[src/rtl/mem_arb_pkg.sv]
// Shared types for the fetch/data memory port arbiter.
// Grant and state encodings plus streak counter sizing.
package mem_arb_pkg;

   typedef enum logic [1:0] {
      IDLE,
      WAIT_F,
      WAIT_D
   } arb_state_e;

   typedef enum logic [1:0] {
      GNT_NONE,
      GNT_F,
      GNT_D
   } grant_e;

   function automatic int streak_w(input int unsigned max_streak);
      return (max_streak < 2) ? 1 : $clog2(max_streak + 1);
   endfunction

endpackage

[src/rtl/mem_arb_perf.sv]
// Grant and conflict counters for the memory port arbiter.
// Only built when MEM_ARB_PERF_EN is defined.
module mem_arb_perf
   import mem_arb_pkg::*;
(
   input  logic        i_clk,
   input  logic        i_reset_n,
   input  logic        f_grant,
   input  logic        d_grant,
   input  logic        conflict,
   output logic [31:0] perf_fetch_grants,
   output logic [31:0] perf_data_grants,
   output logic [31:0] perf_conflict_cycles
);

   logic [31:0] fetch_q, fetch_d;
   logic [31:0] data_q, data_d;
   logic [31:0] conf_q, conf_d;

   always_comb begin
      fetch_d = fetch_q + {31'd0, f_grant};
      data_d  = data_q + {31'd0, d_grant};
      conf_d  = conf_q + {31'd0, conflict};
   end

   always_ff @(posedge i_clk) begin
      if (!i_reset_n) begin
         fetch_q <= '0;
         data_q  <= '0;
         conf_q  <= '0;
      end else begin
         fetch_q <= fetch_d;
         data_q  <= data_d;
         conf_q  <= conf_d;
      end
   end

   assign perf_fetch_grants    = fetch_q;
   assign perf_data_grants     = data_q;
   assign perf_conflict_cycles = conf_q;

endmodule

[src/rtl/mem_port_arbiter.sv]
// Single-outstanding memory port shared by fetch and load/store.
// Define MEM_ARB_PERF_EN to build the perf counters.
module mem_port_arbiter
   import mem_arb_pkg::*;
#(
   parameter int unsigned MAX_DATA_STREAK = 4,
   parameter logic [31:0] RESET_ADDR      = 32'h100
) (
   input  logic        i_clk,
   input  logic        i_reset_n,
   input  logic        f_req_stb,
   input  logic [31:0] f_req_addr,
   output logic        f_req_ack,
   input  logic        f_flush,
   output logic        f_rsp_valid,
   output logic [31:0] f_rsp_data,
   input  logic        d_req_stb,
   input  logic        d_req_we,
   input  logic [31:0] d_req_addr,
   input  logic [31:0] d_req_wdata,
   input  logic [3:0]  d_req_wmask,
   output logic        d_req_ack,
   output logic        d_rsp_valid,
   output logic [31:0] d_rsp_data,
   output logic        mem_stb,
   output logic        mem_we,
   output logic [31:0] mem_addr,
   output logic [31:0] mem_wdata,
   output logic [3:0]  mem_wmask,
   input  logic [31:0] mem_rdata,
   input  logic        mem_rvalid,
   output logic [31:0] perf_fetch_grants,
   output logic [31:0] perf_data_grants,
   output logic [31:0] perf_conflict_cycles
);

   localparam int STREAK_W = streak_w(MAX_DATA_STREAK);
   localparam logic [STREAK_W-1:0] STREAK_MAX =
      STREAK_W'(MAX_DATA_STREAK);

   arb_state_e          state_q, state_d;
   logic [STREAK_W-1:0] streak_q, streak_d;
   logic                drop_q, drop_d;
   logic                mem_stb_q, mem_stb_d;
   logic                mem_we_q, mem_we_d;
   logic [31:0]         mem_addr_q, mem_addr_d;
   logic [31:0]         mem_wdata_q, mem_wdata_d;
   logic [3:0]          mem_wmask_q, mem_wmask_d;
   logic                f_rsp_valid_q, f_rsp_valid_d;
   logic [31:0]         f_rsp_data_q, f_rsp_data_d;
   logic                d_rsp_valid_q, d_rsp_valid_d;
   logic [31:0]         d_rsp_data_q, d_rsp_data_d;

   grant_e grant;
   logic   f_vld, at_max, idle, d_win, f_win;

   always_comb begin
      f_vld  = f_req_stb & ~f_flush;
      at_max = (streak_q == STREAK_MAX);
      idle   = i_reset_n & (state_q == IDLE);
      d_win  = idle & d_req_stb & ~(f_vld & at_max);
      f_win  = idle & f_vld & ~d_win;
      grant  = GNT_NONE;
      unique case (1'b1)
         d_win:   grant = GNT_D;
         f_win:   grant = GNT_F;
         default: ;
      endcase
   end

   assign f_req_ack = (grant == GNT_F);
   assign d_req_ack = (grant == GNT_D);

   always_comb begin
      state_d       = state_q;
      streak_d      = streak_q;
      drop_d        = drop_q;
      mem_stb_d     = 1'b0;
      mem_we_d      = mem_we_q;
      mem_addr_d    = mem_addr_q;
      mem_wdata_d   = mem_wdata_q;
      mem_wmask_d   = mem_wmask_q;
      f_rsp_valid_d = 1'b0;
      f_rsp_data_d  = f_rsp_data_q;
      d_rsp_valid_d = 1'b0;
      d_rsp_data_d  = d_rsp_data_q;
      unique case (state_q)
         IDLE: begin
            unique case (grant)
               GNT_F: begin
                  state_d     = WAIT_F;
                  streak_d    = '0;
                  drop_d      = 1'b0;
                  mem_stb_d   = 1'b1;
                  mem_we_d    = 1'b0;
                  mem_addr_d  = f_req_addr;
                  mem_wdata_d = '0;
                  mem_wmask_d = '0;
               end
               GNT_D: begin
                  state_d     = WAIT_D;
                  mem_stb_d   = 1'b1;
                  mem_we_d    = d_req_we;
                  mem_addr_d  = d_req_addr;
                  mem_wdata_d = d_req_wdata;
                  mem_wmask_d = d_req_wmask;
                  if (!f_vld)
                     streak_d = '0;
                  else if (!at_max)
                     streak_d = streak_q + STREAK_W'(1);
               end
               default: ;
            endcase
         end
         WAIT_F: begin
            if (f_flush)
               drop_d = 1'b1;
            if (mem_rvalid) begin
               state_d = IDLE;
               drop_d  = 1'b0;
               // A flush in the completion cycle still kills it
               if (!drop_q && !f_flush) begin
                  f_rsp_valid_d = 1'b1;
                  f_rsp_data_d  = mem_rdata;
               end
            end
         end
         WAIT_D: begin
            if (mem_rvalid) begin
               state_d       = IDLE;
               d_rsp_valid_d = 1'b1;
               d_rsp_data_d  = mem_we_q ? '0 : mem_rdata;
            end
         end
         default: state_d = IDLE;
      endcase
      if (state_q != IDLE && mem_rvalid) begin
         mem_we_d    = 1'b0;
         mem_addr_d  = RESET_ADDR;
         mem_wdata_d = '0;
         mem_wmask_d = '0;
      end
   end

   always_ff @(posedge i_clk) begin
      if (!i_reset_n) begin
         state_q       <= IDLE;
         streak_q      <= '0;
         drop_q        <= 1'b0;
         mem_stb_q     <= 1'b0;
         mem_we_q      <= 1'b0;
         mem_addr_q    <= RESET_ADDR;
         mem_wdata_q   <= '0;
         mem_wmask_q   <= '0;
         f_rsp_valid_q <= 1'b0;
         f_rsp_data_q  <= '0;
         d_rsp_valid_q <= 1'b0;
         d_rsp_data_q  <= '0;
      end else begin
         state_q       <= state_d;
         streak_q      <= streak_d;
         drop_q        <= drop_d;
         mem_stb_q     <= mem_stb_d;
         mem_we_q      <= mem_we_d;
         mem_addr_q    <= mem_addr_d;
         mem_wdata_q   <= mem_wdata_d;
         mem_wmask_q   <= mem_wmask_d;
         f_rsp_valid_q <= f_rsp_valid_d;
         f_rsp_data_q  <= f_rsp_data_d;
         d_rsp_valid_q <= d_rsp_valid_d;
         d_rsp_data_q  <= d_rsp_data_d;
      end
   end

   assign mem_stb     = mem_stb_q;
   assign mem_we      = mem_we_q;
   assign mem_addr    = mem_addr_q;
   assign mem_wdata   = mem_wdata_q;
   assign mem_wmask   = mem_wmask_q;
   assign f_rsp_valid = f_rsp_valid_q;
   assign f_rsp_data  = f_rsp_data_q;
   assign d_rsp_valid = d_rsp_valid_q;
   assign d_rsp_data  = d_rsp_data_q;

`ifdef MEM_ARB_PERF_EN
   logic conflict;
   assign conflict = idle & d_req_stb & f_vld;

   mem_arb_perf u_perf (
      .i_clk                (i_clk),
      .i_reset_n            (i_reset_n),
      .f_grant              (f_req_ack),
      .d_grant              (d_req_ack),
      .conflict             (conflict),
      .perf_fetch_grants    (perf_fetch_grants),
      .perf_data_grants     (perf_data_grants),
      .perf_conflict_cycles (perf_conflict_cycles)
   );
`else
   assign perf_fetch_grants    = '0;
   assign perf_data_grants     = '0;
   assign perf_conflict_cycles = '0;
`endif

endmodule

[config.mk]
export PLATFORM = ihp-sg13g2
export DESIGN_NAME = mem_port_arbiter
export DESIGN_NICKNAME = d
export VERILOG_FILES = /design/src/rtl/mem_arb_pkg.sv /design/src/rtl/mem_arb_perf.sv /design/src/rtl/mem_port_arbiter.sv
export SDC_FILE = /design/constraint.sdc
export NUM_CORES = 1
export LEC_CHECK = 0
export BUFFER_PORTS_ARGS = -buffer_cell sg13g2_buf_4
export CORE_MARGIN = 20
export CORE_UTILIZATION = 30
export CTS_CLUSTER_SIZE = 5
export DETAILED_ROUTE_END_ITERATION = 7
export PLACE_DENSITY_LB_ADDON = 0.12
export SLEW_MARGIN = 20
export SYNTH_ARGS = -nofsm -noshare
export SYNTH_HDL_FRONTEND = slang
export SYNTH_SLANG_ARGS = --single-unit
[constraint.sdc]
create_clock -name i_clk -period 1.8 [get_ports i_clk]
set_input_delay 0.09 -clock i_clk [delete_from_list [all_inputs] [get_ports i_clk]]
set_output_delay 0.09 -clock i_clk [all_outputs]
set_load 0.005 [all_outputs]
[ihp-sg13g2_excerpts/config.mk]
# Some lines of ihp-sg13g2/config.mk
# A value set with ?= is a default, which the design's own settings replace.
export DONT_USE_CELLS += \
sg13g2_lgcp_1 \
sg13g2_sighold \
sg13g2_slgcp_1 \
sg13g2_dfrbp_2
export IO_PLACER_V ?= Metal2
export IO_PLACER_H ?= Metal3
export CORE_MARGIN ?= 17.5
export PLACE_DENSITY ?= 0.65
export MIN_ROUTING_LAYER    ?= Metal2
export MAX_ROUTING_LAYER    ?= Metal5
[ihp-sg13g2_excerpts/tech.lef]
# Some lines of ihp-sg13g2/lef/sg13g2_tech.lef
LAYER Metal1
  TYPE ROUTING ;
  DIRECTION HORIZONTAL ;
  PITCH 0.42 ;
  WIDTH 0.16 ;
END Metal1
LAYER Metal2
  TYPE ROUTING ;
  DIRECTION VERTICAL ;
  PITCH 0.48 ;
  WIDTH 0.20 ;
END Metal2
LAYER Metal3
  TYPE ROUTING ;
  DIRECTION HORIZONTAL ;
  PITCH 0.42 ;
  WIDTH 0.20 ;
END Metal3
LAYER Metal4
  TYPE ROUTING ;
  DIRECTION VERTICAL ;
  PITCH 0.48 ;
  WIDTH 0.20 ;
END Metal4
LAYER Metal5
  TYPE ROUTING ;
  DIRECTION HORIZONTAL ;
  PITCH 0.42 ;
  WIDTH 0.20 ;
END Metal5
# Some lines of ihp-sg13g2/lef/sg13g2_stdcell.lef
SITE CoreSite
  CLASS CORE ;
  SIZE 0.48 BY 3.78 ;
END CoreSite
[ihp-sg13g2_excerpts/setRC.tcl]
# Some lines of ihp-sg13g2/setRC.tcl
# kohm/um and pF/um, for estimates until the routed wires are extracted.
set_layer_rc -layer Metal2 -resistance 2.53519E-03 -capacitance 1.69121E-04
set_layer_rc -layer Metal3 -resistance 1.54329E-03 -capacitance 1.82832E-04
set_layer_rc -layer Metal4 -resistance 6.31424E-04 -capacitance 1.66454E-04
set_layer_rc -layer Metal5 -resistance 6.84051E-04 -capacitance 8.57431E-05
set_wire_rc -signal -resistance 2.07259E-03 -capacitance 1.73072E-04
set_wire_rc -clock -resistance 2.48603E-03 -capacitance 1.44812E-04
[ihp-sg13g2_excerpts/cells.lib]
/* Excerpt of the cell library that the flow read, with its values unchanged. It holds, for a
   selection of cell families, the type with the most instances after synthesis. Some cells of the
   worst setup path after synthesis are included. Some of that path's arcs have their delay table,
   with only the index points near the path's slews and loads. Of an arc's conditions, only those
   that set its delay on the path are kept. Further tables are examples, with their first few index
   points only. Everything else is left out. */
/* ihp-sg13g2/lib/sg13g2_stdcell_typ_1p20V_25C.lib */
library (sg13g2_stdcell_typ_1p20V_25C) {
  delay_model : table_lookup;
  capacitive_load_unit (1,pf);
  leakage_power_unit : "1pW";
  time_unit : "1ns";
  voltage_unit : "1V";
  nom_temperature : 25;
  nom_voltage : 1.2;
  operating_conditions (sg13g2_stdcell_typ_1p20V_25C) {
    process : 1;
    temperature : 25;
    voltage : 1.2;
  }
  lu_table_template (TIMING_DELAY_7x7ds1) {
    variable_1 : input_net_transition;
    variable_2 : total_output_net_capacitance;
  }
  power_lut_template (passive_POWER_7x1ds1) {
    variable_1 : input_transition_time;
  }
  cell (sg13g2_a21oi_1) {
    area : 9.072;
    cell_leakage_power : 114.477;
    pin (Y) {
      direction : "output";
      function : "!((A1*A2)+B1)";
    }
    pin (A1) {
      direction : "input";
      capacitance : 0.00301392;
    }
    pin (A2) {
      direction : "input";
      capacitance : 0.00304949;
    }
    pin (B1) {
      direction : "input";
      capacitance : 0.00287829;
    }
  }
  cell (sg13g2_a221oi_1) {
    area : 14.5152;
    pin (Y) {
      direction : "output";
      function : "!((A1*A2)+(B1*B2)+C1)";
      timing () {
        related_pin : "B1";
        timing_sense : negative_unate;
        timing_type : combinational;
        when : "(A1 * !A2 * B2 * !C1)";
        cell_rise (TIMING_DELAY_7x7ds1) {
          index_1 ("0.0186, 0.0966");
          index_2 ("0.001, 0.0234, 0.039");
          values ( \
            "0.0954356, 0.296232, 0.433787", \
            "0.122105, 0.32595, 0.464102" \
          );
        }
      }
    }
    pin (A1) {
      direction : "input";
      capacitance : 0.00296655;
    }
    pin (A2) {
      direction : "input";
      capacitance : 0.00300247;
    }
    pin (B1) {
      direction : "input";
      capacitance : 0.00292453;
    }
    pin (B2) {
      direction : "input";
      capacitance : 0.00302059;
    }
    pin (C1) {
      direction : "input";
      capacitance : 0.0028559;
    }
  }
  cell (sg13g2_buf_1) {
    area : 7.2576;
    cell_leakage_power : 110.317;
    pin (X) {
      direction : "output";
      function : "A";
    }
    pin (A) {
      direction : "input";
      capacitance : 0.00226339;
    }
  }
  cell (sg13g2_buf_8) {
    area : 23.5872;
    pin (X) {
      direction : "output";
      function : "A";
      timing () {
        related_pin : "A";
        timing_sense : positive_unate;
        timing_type : combinational;
        cell_rise (TIMING_DELAY_7x7ds1) {
          index_1 ("0.0966, 0.174, 0.3294");
          index_2 ("0.001, 0.1872");
          values ( \
            "0.0936785, 0.167695", \
            "0.118276, 0.194256", \
            "0.153844, 0.234287" \
          );
        }
      }
    }
    pin (A) {
      direction : "input";
      capacitance : 0.00856578;
    }
  }
  cell (sg13g2_dfrbpq_1) {
    area : 48.9888;
    cell_leakage_power : 510.516;
    pin (Q) {
      direction : "output";
      function : "IQ";
      timing () {
        related_pin : "CLK";
        timing_sense : non_unate;
        timing_type : rising_edge;
        cell_fall (TIMING_DELAY_7x7ds1) {
          index_1 ("0.0186, 0.0966");
          index_2 ("0.001, 0.0234");
          values ( \
            "0.154285, 0.209118", \
            "0.191894, 0.246853" \
          );
        }
      }
    }
    pin (CLK) {
      direction : "input";
      capacitance : 0.00276968;
      internal_power () {
        rise_power (passive_POWER_7x1ds1) {
          index_1 ("0.0186, 0.0966, 0.174");
          values ( \
            "0.0110468, 0.0106605, 0.0106869" \
          );
        }
      }
    }
    pin (D) {
      direction : "input";
      capacitance : 0.00141962;
    }
    pin (RESET_B) {
      direction : "input";
      capacitance : 0.00508666;
    }
    ff (IQ,IQN) {
      clear : "RESET_B'";
      clocked_on : "CLK";
      next_state : "D";
    }
  }
  cell (sg13g2_nand2_1) {
    area : 7.2576;
    cell_leakage_power : 81.2456;
    pin (Y) {
      direction : "output";
      function : "!(A*B)";
    }
    pin (A) {
      direction : "input";
      capacitance : 0.00288593;
    }
    pin (B) {
      direction : "input";
      capacitance : 0.00297812;
    }
  }
  cell (sg13g2_nand2_2) {
    area : 10.8864;
    pin (Y) {
      direction : "output";
      function : "!(A*B)";
      timing () {
        related_pin : "B";
        timing_sense : negative_unate;
        timing_type : combinational;
        cell_fall (TIMING_DELAY_7x7ds1) {
          index_1 ("0.0186, 0.0966, 0.174");
          index_2 ("0.001, 0.0468, 0.078");
          values ( \
            "0.0335398, 0.133185, 0.199677", \
            "0.0573555, 0.170153, 0.237361", \
            "0.0707263, 0.201703, 0.271956" \
          );
        }
      }
    }
    pin (A) {
      direction : "input";
      capacitance : 0.00559162;
    }
    pin (B) {
      direction : "input";
      capacitance : 0.00571313;
    }
  }
  cell (sg13g2_nor3_2) {
    area : 16.3296;
    pin (Y) {
      direction : "output";
      function : "!(A+B+C)";
      timing () {
        related_pin : "C";
        timing_sense : negative_unate;
        timing_type : combinational;
        cell_rise (TIMING_DELAY_7x7ds1) {
          index_1 ("0.0186, 0.0966");
          index_2 ("0.001, 0.0468, 0.078");
          values ( \
            "0.0462979, 0.253526, 0.390759", \
            "0.0695274, 0.282839, 0.420789" \
          );
        }
      }
    }
    pin (A) {
      direction : "input";
      capacitance : 0.00575969;
    }
    pin (B) {
      direction : "input";
      capacitance : 0.0057518;
    }
    pin (C) {
      direction : "input";
      capacitance : 0.00557185;
    }
  }
  cell (sg13g2_o21ai_1) {
    area : 9.072;
    cell_leakage_power : 126.64;
    pin (Y) {
      direction : "output";
      function : "!((A1+A2)*B1)";
    }
    pin (A1) {
      direction : "input";
      capacitance : 0.00337155;
    }
    pin (A2) {
      direction : "input";
      capacitance : 0.0033406;
    }
    pin (B1) {
      direction : "input";
      capacitance : 0.00320963;
    }
  }
  cell (sg13g2_or2_1) {
    area : 9.072;
    pin (X) {
      direction : "output";
      function : "(A+B)";
      timing () {
        related_pin : "A";
        timing_sense : positive_unate;
        timing_type : combinational;
        cell_fall (TIMING_DELAY_7x7ds1) {
          index_1 ("0.0186, 0.0966, 0.174");
          index_2 ("0.001, 0.0234, 0.039");
          values ( \
            "0.0927283, 0.157376, 0.193404", \
            "0.122088, 0.187558, 0.223618", \
            "0.142595, 0.209748, 0.246085" \
          );
        }
      }
    }
    pin (A) {
      direction : "input";
      capacitance : 0.00246875;
    }
    pin (B) {
      direction : "input";
      capacitance : 0.00229712;
    }
  }
}
-- Use of the excerpt's cells after synthesis
- instances and area (cell ; number ; total area (µm²)):
    dfrbpq_1 ; 142 ; 6956.4
    buf_1 ; 122 ; 885.4
    a21oi_1 ; 77 ; 698.5
    o21ai_1 ; 74 ; 671.3
    nand2_1 ; 69 ; 500.8
    a221oi_1 ; 32 ; 464.5
    nand2_2 ; 30 ; 326.6
    buf_8 ; 9 ; 212.3
    nor3_2 ; 2 ; 32.7
    or2_1 ; 1 ; 9.1
    other types (23) ; 230 ; 2007.4
    all cells ; 788 ; 12764.9

-- Cell delays on the worst setup path before layout
Ideal clock, no wire load.
- path type: reg2reg
- clock arrival at the launching flip-flop: 0.0000 ns
- arc by arc (cell ; timing arc ; edge in and out ; input slew (ns) ; fanout ; output load (pF) ; cell delay (ns)):
    dfrbpq_1 ; CLK to Q ; rise to fall ; 0.0000 ; 4 ; 0.0106 ; 0.1689
    or2_1 ; A to X ; fall to fall ; 0.0421 ; 1 ; 0.0036 ; 0.1090
    buf_4 ; A to X ; fall to fall ; 0.0299 ; 7 ; 0.0249 ; 0.0845
    nor3_2 ; C to Y ; fall to rise ; 0.0341 ; 5 ; 0.0323 ; 0.1934
    buf_8 ; A to X ; rise to rise ; 0.2353 ; 10 ; 0.0595 ; 0.1567
    nand2_2 ; B to Y ; rise to fall ; 0.0511 ; 1 ; 0.0029 ; 0.0479
    a221oi_1 ; B1 to Y ; fall to rise ; 0.0248 ; 1 ; 0.0014 ; 0.1012
- data arrival time: 0.8616 ns
- required time: 1.6616 ns
- setup slack: 0.8000 ns

==> out/results.ini <==
[critical_path]
required_ns=2.05
reg2regPathDepth=9
crit_type=flop to flop
worstPathArrival_ns=1.99
crit_slowest_cell=dlygate4sd3_1
timing.rr.start=state_q[0]
r2r-end=mem_addr[14]
worstSetupStartpointType=flop
path_max_fanout=8
cpMostUsedCell=buf_1
cpPeakStageDelay_ns=0.41
rrSetupSlack_ns=0.06
crit_chain=or2_2, nor3_2, buf_8, buf_1, nand2_2, inv_4, buf_1, a221oi_1, dlygate4sd3_1
crit_path_end_kind=flop

[synth]
yosys.area.top_type=dfrbpq_1
synth_seq_cells=142
yosysTopAreaCellShare=0.545
postSynthCellCount=788
synth_area_um2=12800
yosysMostFrequentCell=dfrbpq_1
ys_warn_count=1
synthFlopType=dfrbpq_1
synthTopCellsByCount=142 x dfrbpq_1, 122 x buf_1, 77 x a21oi_1
ys_seq_area_frac=0.545
netlist-cell-type-count=33
synth_area_leaders=dfrbpq_1 54%, buf_1 6.9%, a21oi_1 5.5%, o21ai_1 5.3%, nand2_1 3.9%
postSynthAreaPerCell_um2=16.2

[layout]
seqCellArea_um2=6960
nFillCells=2349
final_core_util=0.528
fin_area_um2=21800
final_nets=1571
multiInputGateArea_um2=4000
num_antenna_cells=0
syn_to_final_growth_pct=70.7
layout-drive-gt1-share=0.262

[clock_network]
cts_tree=done
clk_path_buf_depth=3
cts_max_level=5
cts_buffers=49
root_buffer=buf_8
insertion_delay_ns=0.38
cts_sinks=142
clk_pin_slew_ns=0.03

[routing]
num_vias=6859
post_drt_wl_per_cell_um=27.2
routed_wl_mm=39.3
wl_metal3_mm=18.1
vias_per_cell=4.75
drt-metal2-wl_mm=20.7
dr.pass1.iters=6
antenna_left=0
route.metal4.wl_um=476
drc=0
first_iter_violations=249

[sta]
max-slew-margin-rel=0.846
drv_fanout=1
min_period_over_period=0.968
setup_viol=0
tightestPinTransition_ns=0.386
min_period_ns=1.74
finalHoldViolCount=0
fin_skew_ns=0.0186
max_freq_ghz=0.574
whs_ns=0.266
tns_ns=0
drv_slew=0

[placement]
place.gp.congestion=0.597
dp_hpwl_mm=30.6
place_area_um2=17800
io_buffer_count=276

[floorplanning]
die_area_um2=60700
ios=373
dieWidth_um=246
core_um2=41300
placementRows=53
dieHeight_um=246
initial_core_util=0.309
nWellTaps=0

[global_route]
grt_pass1_vias=7680
grt_pass1_wl_mm=57.8
track_usage=0.0847
grt_antenna_before_repair=0
grt_max_degree=17
grt.overflow.total=0

[hold_path]
hold_path_depth=4
min_to=f_rsp_data[23]
hold_start=mem_rdata[23]
min-delay-path-class=input pin to flop

[power]
leakage_nw=1400
power_density_nw_per_um2=427
ir_drop_mv=12.9

[status]
violations=max-fanout violations
status=finished, violations left

[run]
cap_violations=0

==> sequential cells by signal, indices dropped and copies added, names as in the netlist, 2 cells and up <==
| name | flops |
|---|---|
| d_rsp_data | 32 |
| f_rsp_data | 32 |
| mem_addr | 32 |
| mem_wdata | 32 |
| mem_wmask | 4 |
| state_q | 2 |
| streak_q | 3 |
==> cells by family after synthesis <==
kind of cell | count (synthesis) | share of synthesized area
XOR/XNOR | 1 | 0.00114
AND/OR/NAND/NOR | 200 | 0.140
other | 2 | 0.00114
AO/OA/AOI/OAI | 216 | 0.172
flip-flops | 142 | 0.545
buffers and inverters | 227 | 0.141
==> report_power, final <==
part / switching (W) / internal, W
Combinational: 0.000404 / 0.000557
Sequential: 0.0000472 / 0.00444
Clock: 0.00119 / 0.00266
==> worst max-delay path by stage <==
stage / slack [ns] / from / end / cells after the start
finish: 0.06 / state_q[0] / mem_addr[14] / 9
global route: -0.02 / state_q[0] / mem_addr[14] / 9
CTS: 0.06 / state_q[1] / mem_addr[8] / 7
detailed placement: 0.38 / state_q[0] / f_rsp_valid / 7
global placement: 0.43 / state_q[1] / d_rsp_data[30] / 6
floorplan: 0.80 / state_q[1] / mem_addr[10] / 6
==> worst max-delay path: cells and delay by family (launching register included) <==
kind / cells / cell delay (ns)
buf+inv: 5 / 0.88
flops: 1 / 0.19
simple gates: 3 / 0.42
compound gates: 1 / 0.14
==> stage by stage <==
| stage | setup slack (ns) | total power [W] | std cells |
|---|---|---|---|
| finish | 0.0583 | 0.00930 | 1444 |
| global route | -0.0152 | 0.00962 | 1444 |
| CTS | 0.0623 | 0.00933 | 1436 |
| detailed placement | 0.380 | 0.00523 | 1234 |
| global placement | 0.428 | 0.00523 | 1233 |
| floorplan | 0.800 | 0.00484 | 1024 |
==> final cells by class <==
type	instances	share of cell area
multi-input cells	417	0.183
clock buffers	49	0.0690
repair buffers	517	0.329
clock inverters	14	0.00350
tie cells	238	0.0793
flip-flops and latches	142	0.319
inverters	67	0.0171
==> routing by layer <==
metal | GRT usage | vias to the layer above | share of wire
Metal1 | - | 3739 | -
Metal4 | 0.00143 | 0 | 0.012
Metal5 | 0 | - | 0
Metal3 | 0.141 | 58 | 0.46
Metal2 | 0.203 | 3062 | 0.53
==> repair_timing <==
item                       in CTS  in global routing
hold endpoints to repair      142                  0
setup buffers                   0                  8
setup endpoints to repair       0                 15
hold buffers                  139                  0
resized for setup               0                  9
==> placed cells by master, fill, tap and decap left out, drive strengths merged <==
| master | count |
|---|---|
| dfrbpq | 142 |
| nand2b | 36 |
| nand3b | 2 |
| buf | 427 |
| xnor2 | 1 |
| and4 | 1 |
| nor3 | 4 |
| o21ai | 74 |
| a21oi | 77 |
| inv | 81 |
| nor2 | 7 |
| and3 | 3 |
| tiehi | 142 |
| a22oi | 31 |
| nor4 | 2 |
| a221oi | 32 |
| or2 | 1 |
| and2 | 1 |
| nor2b | 3 |
| tielo | 96 |
| nand2 | 99 |
| nand3 | 41 |
| dlygate4sd3 | 139 |
| a21o | 2 |
Power figures use the tool's default switching activity.
